<file path="src/rtl/pipe_stage_chain.sv">
// Elastic chain of STAGES valid/ready pipeline registers with per-stage flush,
// optional kill-younger propagation, bubble collapsing and a saturating drop counter.
module pipe_stage_chain #(
    parameter int unsigned DATA_W       = 64,
    parameter int unsigned STAGES       = 4,
    parameter bit          KILL_YOUNGER = 1'b0,
    parameter int unsigned CNT_W        = 16,
    localparam int unsigned OCC_W       = $clog2(STAGES + 1)
) (
    input  logic              clk,
    input  logic              rstn,
    input  logic              in_valid,
    output logic              in_ready,
    input  logic [DATA_W-1:0] in_data,
    output logic              out_valid,
    input  logic              out_ready,
    output logic [DATA_W-1:0] out_data,
    input  logic [STAGES-1:0] flush,
    output logic [STAGES-1:0] stage_valid,
    output logic [OCC_W-1:0]  occupancy,
    output logic [CNT_W-1:0]  drop_cnt
);

    localparam int unsigned SUM_W = CNT_W + OCC_W + 1;
    localparam logic [CNT_W-1:0] CNT_MAX = '1;

    logic [STAGES-1:0] v_q, v_d;
    logic [DATA_W-1:0] d_q [STAGES];
    logic [DATA_W-1:0] d_d [STAGES];
    logic [CNT_W-1:0]  drop_q, drop_d;

    logic [STAGES:0]   rdy_ext;
    logic [STAGES:0]   kill_ext;
    logic [STAGES-1:0] src_v;
    logic [DATA_W-1:0] src_d [STAGES];
    logic [STAGES-1:0] keep;
    logic [STAGES-1:0] dropped;
    logic [OCC_W-1:0]  ndrop;
    logic [OCC_W-1:0]  occ_cnt;
    logic [SUM_W-1:0]  drop_sum;

    always_comb begin
        rdy_ext  = '0;
        kill_ext = '0;
        // Walk from the output end so each stage sees its successor's ready/kill.
        rdy_ext[STAGES]  = out_ready;
        kill_ext[STAGES] = 1'b0;
        for (int unsigned j = 0; j < STAGES; j++) begin
            rdy_ext[STAGES-1-j]  = !v_q[STAGES-1-j] || rdy_ext[STAGES-j];
            kill_ext[STAGES-1-j] = flush[STAGES-1-j] || (KILL_YOUNGER && kill_ext[STAGES-j]);
        end

        src_v    = '0;
        src_v[0] = in_valid;
        src_d[0] = in_data;
        for (int unsigned i = 1; i < STAGES; i++) begin
            src_v[i] = v_q[i-1];
            src_d[i] = d_q[i-1];
        end

        keep    = '0;
        dropped = '0;
        v_d     = '0;
        ndrop   = '0;
        occ_cnt = '0;
        for (int unsigned i = 0; i < STAGES; i++) begin
            // keep = the beat that would occupy stage i after the edge, before any kill
            keep[i]    = rdy_ext[i] ? src_v[i] : v_q[i];
            dropped[i] = keep[i] && kill_ext[i];
            v_d[i]     = keep[i] && !kill_ext[i];
            d_d[i]     = (rdy_ext[i] && src_v[i]) ? src_d[i] : d_q[i];
            ndrop      = ndrop + OCC_W'(dropped[i]);
            occ_cnt    = occ_cnt + OCC_W'(v_q[i]);
        end

        drop_sum = SUM_W'(drop_q) + SUM_W'(ndrop);
        drop_d   = (drop_sum > SUM_W'(CNT_MAX)) ? CNT_MAX : drop_sum[CNT_W-1:0];
    end

    always_ff @(posedge clk or negedge rstn) begin
        if (!rstn) begin
            v_q    <= '0;
            drop_q <= '0;
            for (int unsigned i = 0; i < STAGES; i++) begin
                d_q[i] <= '0;
            end
        end else begin
            v_q    <= v_d;
            drop_q <= drop_d;
            d_q    <= d_d;
        end
    end

    assign in_ready    = rdy_ext[0];
    assign out_valid   = v_q[STAGES-1];
    assign out_data    = d_q[STAGES-1];
    assign stage_valid = v_q;
    assign occupancy   = occ_cnt;
    assign drop_cnt    = drop_q;

endmodule

</file>
<file path="config.mk">
export PLATFORM = asap7
export DESIGN_NAME = pipe_stage_chain
export DESIGN_NICKNAME = d
export VERILOG_FILES = /design/src/rtl/pipe_stage_chain.sv
export SDC_FILE = /design/constraint.sdc
export NUM_CORES = 1
export LEC_CHECK = 0
export BUFFER_PORTS_ARGS = -buffer_cell BUFx4_ASAP7_75t_R
export CAP_MARGIN = 0
export CORE_MARGIN = 1.5
export CORE_UTILIZATION = 52
export CORNER = BC
export DETAILED_ROUTE_END_ITERATION = 7
export PLACE_DENSITY_LB_ADDON = 0.3
export SYNTH_ARGS = -nofsm -noshare
export SYNTH_HDL_FRONTEND = slang
export SYNTH_SLANG_ARGS = --single-unit
</file>
<file path="constraint.sdc">
# times in ps, capacitances in fF
create_clock -name clk -period 520 [get_ports clk]
set_input_delay 130 -clock clk [delete_from_list [all_inputs] [get_ports clk]]
set_output_delay 130 -clock clk [all_outputs]
set_load 1 [all_outputs]
</file>
==> results of run 1 <==
[metrics by stage]
stage                     worst slack (ps)  std cells
after global placement                69.8       1560
after detailed placement              66.6       1560
after global routing                  98.7       1608
final                                  114       1608
after CTS                              111       1607
after floorplan                       90.6       1384
[Yosys cell counts (3+ instances only)]
cell type	instances	area, sq um
OAI21x1	6	0.700
AND3x1	128	11.2
OR2x2	3	0.262
FAx1	4	0.816
OA21x2	72	7.35
BUFx3	8	0.700
OR4x1	5	0.510
BUFx6f	6	0.875
AOI21x1	128	14.9
DFFASRHQNx1	276	105
INVx1	98	4.29
AO21x1	41	3.59
NAND2x1	71	6.21
XNOR2x2	3	0.481
BUFx2	122	8.89
NOR2x1	71	6.21
OR3x1	14	1.22
AO21x2	40	4.08
[layout make-up]
type | count | area, sq um | share of cell area
clock buffer | 47 | 6.88 | 0.0328
inverter | 98 | 4.32 | 0.0206
multi-input combinational | 595 | 59.2 | 0.282
sequential | 276 | 105 | 0.499
tap | 136 | 3.97 | 0.0189
tie | 276 | 12.1 | 0.0576
timing repair buffer | 180 | 18.7 | 0.0891
[per-layer routing]
| metal | vias to the layer above | track usage |
|---|---|---|
| M1 | 3968 | - |
| M2 | 5931 | 0.192 |
| M3 | 581 | 0.171 |
| M4 | 131 | 0.0247 |
| M5 | 0 | 0.0173 |
| M6 | 0 | 0 |
| M7 | - | 0 |
[state kept, by name, summed over array words and instances (netlist names)]
name and count:
drop_cnt 16, d_q 192, out_data 64, stage_valid 4
[cell families after synthesis]
group           count (synthesis)  synth area share
fa+ha+maj                       6           0.00603
buf+inv                       237            0.0860
compound gates                289             0.174
flops                         276             0.584
simple gates                  296             0.146
other cells                     1          0.000244
xor+xnor                        4           0.00358
[report_power, final]
part / internal (mW) / switching, mW
combinational: 0.258 / 0.204
clock: 0.327 / 0.260
sequential: 0.905 / 0.107
total: 1.49 / 0.571
[path summary, 6_finish.rpt]
kind	endpoint	slack, ps	cells after the start
worst max-delay path	occupancy[2]	114	5
worst min-delay path	d_q[161]	39	1
worst max register to register	drop_cnt[12]	140	10
worst min register to register	d_q[161]	39	1
max in group asynchronous	d_q[216]	319	3
min in group asynchronous	d_q[234]	59	1
==> out/qor.yml, run 1 <==
route:
  avgRoutedWirePerCell_um: 1.96
  via_count: 10600
  drt_pre_antenna_iters: 4
  drt-total-wl_um: 3150
  route.layer.m2.wl_um: 1160
  avg_vias_per_cell: 6.60
  antenna_left: 0
  m4_length_um: 317
  highest-signal-layer: "M5"
  m3RoutedLength_um: 1560
  detail_route.iter0.violations: 229
  post-route-drc-count: 0
floorplan:
  chipWidth_um: 21.6
  top_level_ports: 161
  rows: 68
  die_height_um: 21.6
  dieArea_sq_um: 465
  design.core.area_sq_um: 340
  floorplan.initialDensity: 0.526
critical_path:
  critical_path_peak_fanout: 6
  crit_buf_inv: 3
  critical_path.cell_chain: "INVx2, FAx1, OR4x1, INVx1, BUFx4"
  crit_path_start: "stage_valid[0]"
  timing.critical_path.arrival_ps: 276
  worstSetupEndpointType: "output pin"
  max_stage_delay_ps: 61
  crit_type: "reg2out"
  setup.worst_path.start_class: "flip-flop"
  cpLargestDelayFamily: "flip-flops"
  worst-endpoint-required_ps: 390
  slowest_stage: "DFFASRHQNx1"
  worstReg2RegStart: "stage_valid[2]"
placement:
  io_buffer_count: 160
  final_gp_congestion: 0.572
  hpwl_um: 2230
  postPlaceCellArea_sq_um: 202
clock_tree:
  cts.path.max_buffers: 3
  ctsHtreeMaxLevel: 1
  cts-buffers-inserted: 30
  cts_tree: "done"
  count_of_buffers_added_by_post_cts_timing_repair_for_setup: 0
  root_buffer: "BUFx4"
  postCtsResizedCells: 0
  cts-hold-fix-buffers: 0
  tritoncts_num_sinks: 276
  clk_transition_reported_paths_ps: 12
  clk_latency_ps: 74
final_layout:
  final_core_util: 0.617
  n_fill_cell: 1738
  post_route_cell_area_sq_um: 210
  layout-drive-gt1-share: 0.243
  finalNetCount: 1533
  area_delta_synth_final_pct: 17.1
  mostFrequentLayoutCells: "DFFASRHQNx1, TIEHIx1, BUFx4"
  insertedDiodeCount: 0
sta:
  final_max_slew_viol_count: 0
  fin_skew_ps: 4.99
  worst_pin_slew_ps: 143
  max_freq_ghz: 2.46
  timing.max_slew.rel_slack: 0.554
  final.setup.tns_ps: 0
  hold_viol: 0
  setup_viol: 0
  part_of_the_cycle_the_worst_path_needs: 0.781
  finalCriticalPeriod_ps: 406
  fin_worst_hold_slack_ps: 38.6
  unrepaired_setup_endpoints_after_global_routing: "no"
yosys:
  average_footprint_of_a_synthesized_cell_sq_um: 0.161
  yosysWarningCount: 1
  async_reset_ff_frac: 1.00
  ys_seq_elements: 276
  synth_cells: 1109
  synth.yosys.seq_area_share: 0.584
  synth_ff_type: "DFFASRHQNx1"
  ys_types: 27
  syn-cell-area_sq_um: 179
pwr:
  pwr_density_cell_mw_per_mm2: 9830
  vdd_drop_max_mv: 2.38
  report.power.total_mw: 2.06
  total_leakage_power_nw: 101
outcome:
  outcome: "finished, final reports clean"
global_route:
  grt_max_degree: 109
  grt_pass1_vias: 9895
  grt_overflow_total: 0
  track_usage: 0.0826
  grt_first_pass_wirelength_um: 5090
worst_hold_path:
  holdCritStartpoint: "d_q[161]"
  hold_class: "reg2reg"
flow_run:
  timing.max_cap.violations: 0
Note: power is estimated with default switching activity, not from simulation.
==> run 2, diff against run 1 <==
==> constraint.sdc (replaced) <==
# times in ps, capacitances in fF
create_clock -name clk -period 380 [get_ports clk]
set_input_delay 95 -clock clk [delete_from_list [all_inputs] [get_ports clk]]
set_output_delay 95 -clock clk [all_outputs]
set_load 1 [all_outputs]
==> run 2 against run 1 <==
- setup slack worse by 99 ps
- via count increased by 0.75%
- routed wire length fell by 1.0%
- worst hold slack worse by 9.4 ps
- non-clock buffer count increased by 17
- flip-flop and latch count stayed put
- sequential power is 37% higher
- power grew 42%
- count of clock-buffer cells in the layout increased by 6
- register-to-register slack got worse by 80 ps
- cell area grew 1.3%
- die area stayed put
==> out/qor.yml, run 2 (same netlist as run 1, synthesis figures left out) <==
outcome:
  outcome: "finished, final reports clean"
global_route:
  grt_pass1_vias: 9956
  grt_overflow_total: 0
  grt_first_pass_wirelength_um: 5060
  track_usage: 0.0822
  grt_max_degree: 72
sta:
  hold_viol: 0
  max_freq_ghz: 2.74
  part_of_the_cycle_the_worst_path_needs: 0.960
  finalCriticalPeriod_ps: 365
  final_max_slew_viol_count: 0
  worst_pin_slew_ps: 188
  fin_skew_ps: 5.62
  unrepaired_setup_endpoints_after_global_routing: "no"
  final.setup.tns_ps: 0
  fin_worst_hold_slack_ps: 29.3
  timing.max_slew.rel_slack: 0.411
  setup_viol: 0
final_layout:
  top_register: "d_q"
  insertedDiodeCount: 0
  finalNetCount: 1550
  largest_register_ffs: 192
  layout-drive-gt1-share: 0.256
  final_core_util: 0.625
  area_delta_synth_final_pct: 18.7
  mostFrequentLayoutCells: "DFFASRHQNx1, TIEHIx1, BUFx4"
pwr:
  total_leakage_power_nw: 104
  vdd_drop_max_mv: 3.25
  pwr_density_cell_mw_per_mm2: 13800
route:
  antenna_left: 0
  via_count: 10700
  detail_route.iter0.violations: 198
  drt_pre_antenna_iters: 4
  avgRoutedWirePerCell_um: 1.91
  post-route-drc-count: 0
  avg_vias_per_cell: 6.55
  drt-total-wl_um: 3120
flow_run:
  timing.max_cap.violations: 0
clock_tree:
  root_buffer: "BUFx4"
  tritoncts_num_sinks: 276
  clk_transition_reported_paths_ps: 12
  ctsHtreeMaxLevel: 1
  count_of_buffers_added_by_post_cts_timing_repair_for_setup: 0
  clk_latency_ps: 74
  cts-buffers-inserted: 30
  postCtsResizedCells: 0
  cts-hold-fix-buffers: 0
  cts.path.max_buffers: 3
  cts_tree: "done"
placement:
  hpwl_um: 2230
  io_buffer_count: 160
  final_gp_congestion: 0.549
critical_path:
  worst-endpoint-required_ps: 285
  worstReg2RegStart: "stage_valid[1]"
  worst-r2r-setup-slack_ps: 60
  rr_worst_depth: 13
  setup.worst_path.start_class: "flip-flop"
  rr_endpoint: "drop_cnt[7]"
  crit_path_start: "stage_valid[3]"
  timing.critical_path.arrival_ps: 270
  crit_type: "reg2out"
  worstSetupEndpointType: "output pin"
  critical_path_peak_fanout: 4
floorplan:
  die_height_um: 21.6
  rows: 68
  top_level_ports: 161
  floorplan.initialDensity: 0.526
  design.core.area_sq_um: 340
  chipWidth_um: 21.6
  dieArea_sq_um: 465
worst_hold_path:
  hold_class: "in2async"
run 2: cell types whose count changed in the layout (fill, tap and decap cells not counted), sizes merged:
cell / delta
BUF: +23
run 2: final cells by class:
type                    instances  area, sq um
repair buffers                197         20.1
multi-input cells             595         59.2
tie cells                     276         12.1
clock buffers                  53         8.09
flip-flops and latches        276          105
well taps                     136         3.97
inverters                      98         4.32
fillers                      1771          128
run 2: power by group:
part / internal [mW] / switching [mW]
registers: 1.24 / 0.146
clock network: 0.532 / 0.367
logic: 0.358 / 0.280
total: 2.13 / 0.793
run 2: how the worst max path moves through the flow:
| stage | slack, ps | endpoint | cells after the start |
|---|---|---|---|
| 2_1_floorplan | 0.4 | drop_cnt[14] | 13 |
| 3_3_place_gp | 9 | drop_cnt[4] | 12 |
| 3_5_place_dp | 6 | drop_cnt[7] | 14 |
| 4_1_cts | 8 | occupancy[1] | 5 |
| 5_1_grt | 1 | occupancy[1] | 5 |
| 6_report | 15 | occupancy[1] | 5 |
run 2: stage by stage:
stage | area (sq um) | power [mW] | cells | setup slack, ps
finish | 212 | 2.92 | 1631 | 15.1
global route | 212 | 3.01 | 1631 | 1.18
CTS | 212 | 2.94 | 1629 | 8.26
detailed placement | 204 | 2.05 | 1576 | 5.77
global placement | 204 | 2.04 | 1576 | 8.67
floorplan | 191 | 1.86 | 1384 | 0.409
run 2: worst max-delay path, cell delays in order, from the launching register on:
cell and delay [ps]:
DFFASRHQNx1 52, INVx1 22, FAx1 62, NOR2x1 15, XNOR2x2 26, BUFx4 18
run 2: metal layers:
metal	up-vias	routed length (um)	track usage
M7	-	0	0
M6	0	0	0
M5	0	141	0.0223
M4	141	303	0.0229
M3	579	1570	0.171
M2	5963	1110	0.187
M1	4008	-	-
==> run 3, diff against run 2 <==
--- a/config.mk
+++ b/config.mk
@@ -11,6 +11,7 @@
 export CORE_UTILIZATION = 52
 export CORNER = BC
 export DETAILED_ROUTE_END_ITERATION = 7
+export MAX_ROUTING_LAYER = M5
 export PLACE_DENSITY_LB_ADDON = 0.3
 export SYNTH_ARGS = -nofsm -noshare
 export SYNTH_HDL_FRONTEND = slang
==> run 3 against run 2 <==
- setup slack lost 2.2 ps
- core utilization about the same
- power increased by 0.79%
- count of clock-buffer cells in the layout increased by 2
- via count down 0.13%
- non-clock buffer count is 6 lower
- critical path depth unchanged
- critical path type unchanged
- largest cell class unchanged
- highest routed layer unchanged
==> out/qor.yml, run 3 (same netlist as run 1, synthesis figures left out) <==
outcome:
  outcome: "finished, final reports clean"
pwr:
  report.power.total_mw: 2.94
  vdd_drop_max_mv: 3.56
  total_leakage_power_nw: 104
  pwr_density_cell_mw_per_mm2: 13900
route:
  avgRoutedWirePerCell_um: 1.92
  via_count: 10700
  post-route-drc-count: 0
  drt-total-wl_um: 3130
  detail_route.iter0.violations: 178
  avg_vias_per_cell: 6.56
  antenna_left: 0
  drt_pre_antenna_iters: 4
floorplan:
  dieArea_sq_um: 465
  design.core.area_sq_um: 340
  chipWidth_um: 21.6
  top_level_ports: 161
  rows: 68
  floorplan.initialDensity: 0.526
  die_height_um: 21.6
final_layout:
  mostFrequentLayoutCells: "DFFASRHQNx1, TIEHIx1, BUFx4"
  top_register: "d_q"
  layout-drive-gt1-share: 0.254
  area_delta_synth_final_pct: 18.6
  n_fill_cell: 1792
  finalNetCount: 1544
  post_route_cell_area_sq_um: 212
  insertedDiodeCount: 0
  final-instance-count-excl-fill: 1627
  largest_register_ffs: 192
critical_path:
  rr_worst_depth: 13
  worst-endpoint-required_ps: 285
  critical_path.cell_chain: "INVx2, FAx1, NOR2x1, XNOR2x2, BUFx4"
  worst-r2r-setup-slack_ps: 57
  worstReg2RegStart: "stage_valid[1]"
  worstSetupEndpointType: "output pin"
  setup.worst_path.start_class: "flip-flop"
  crit_type: "reg2out"
  max_stage_delay_ps: 62
  critical_path_peak_fanout: 6
  slowest_stage: "DFFASRHQNx1"
  rr_endpoint: "drop_cnt[7]"
  timing.critical_path.arrival_ps: 272
placement:
  dpl.cell_count: 1572
  hpwl_um: 2220
  io_buffer_count: 160
  final_gp_congestion: 0.602
  postPlaceCellArea_sq_um: 204
  placement.setup.worst_slack_ps: 4.71
worst_hold_path:
  hold_class: "in2async"
sta:
  final_max_slew_viol_count: 0
  part_of_the_cycle_the_worst_path_needs: 0.966
  max_freq_ghz: 2.72
  setup_viol: 0
  timing.max_slew.rel_slack: 0.406
  worst_pin_slew_ps: 190
  hold_viol: 0
  fin_skew_ps: 6.50
  final.setup.tns_ps: 0
  finalCriticalPeriod_ps: 367
  post-route-worst-setup-slack_ps: 13.0
  unrepaired_setup_endpoints_after_global_routing: "no"
clock_tree:
  cts.path.max_buffers: 3
  cts-hold-fix-buffers: 0
  cts_tree: "done"
  count_of_buffers_added_by_post_cts_timing_repair_for_setup: 0
  clk_transition_reported_paths_ps: 13
  clk_latency_ps: 76
  root_buffer: "BUFx4"
  ctsHtreeMaxLevel: 1
  cts-buffers-inserted: 30
  tritoncts_num_sinks: 276
  postCtsResizedCells: 0
global_route:
  track_usage: 0.107
  grt_overflow_total: 0
  grt_first_pass_wirelength_um: 5070
  grt_max_degree: 72
  grt_pass1_vias: 9931
flow_run:
  timing.max_cap.violations: 0
==> run 3: cell count changes in the layout (fill, tap and decap cells not counted) <==
cell,before,now
BUFx2,10,15
BUFx6f,9,8
BUFx8,39,33
BUFx12,1,3
BUFx24,0,2
BUFx3,28,22
==> run 3: where the power goes <==
part	switching (mW)	leakage (nW)	total, mW	internal, mW
sequential	0.146	33.6	1.38	1.24
clock	0.374	7.05	0.923	0.549
combinational	0.279	63.4	0.637	0.358
==> run 3: routing by layer <==
metal  vias to the layer above  routed length [um]  share of wire  GRT usage
M4                         147                 252          0.081     0.0218
M5                           0                 139          0.044     0.0230
M3                         513                1570           0.50      0.171
M1                        3998                   -              -          -
M2                        6019                1170           0.37      0.188
M6                           0                   0              0          -
M7                           -                   0              0          -
==> run 3: worst max-delay path by stage <==
stage / end / slack [ps] / cells past startpoint / startpoint
after global routing: occupancy[1] / 0.6 / 5 / stage_valid[0]
final: occupancy[1] / 13 / 5 / stage_valid[0]
after CTS: occupancy[1] / 8 / 5 / stage_valid[0]
after detailed placement: drop_cnt[7] / 5 / 14 / out_ready
after global placement: drop_cnt[4] / 7 / 12 / out_ready
after floorplan: drop_cnt[14] / 0.4 / 13 / out_ready
==> run 3: final cells by class <==
type                            count  area (sq um)  area share
Sequential cell                   276           105       0.493
Multi-Input combinational cell    595          59.2       0.279
Timing Repair Buffer              191          19.9      0.0936
Tie cell                          276          12.1      0.0568
Clock buffer                       55          8.31      0.0391
Inverter                           98          4.32      0.0203
Tap cell                          136          3.97      0.0187
==> run 3: critical path: cells and delay by family, from the launching register on <==
kind,cells,cell delay (ps)
simple gates,1,15
flops,1,62
fa+ha+maj,1,58
buf+inv,2,35
xor+xnor,1,26
==> run 3: metrics by stage <==
stage                util  hold slack (ps)
finish              0.625             27.7
global route        0.625             22.7
floorplan               -             37.3
CTS                 0.625             25.2
global placement    0.600             38.5
detailed placement  0.600             38.7
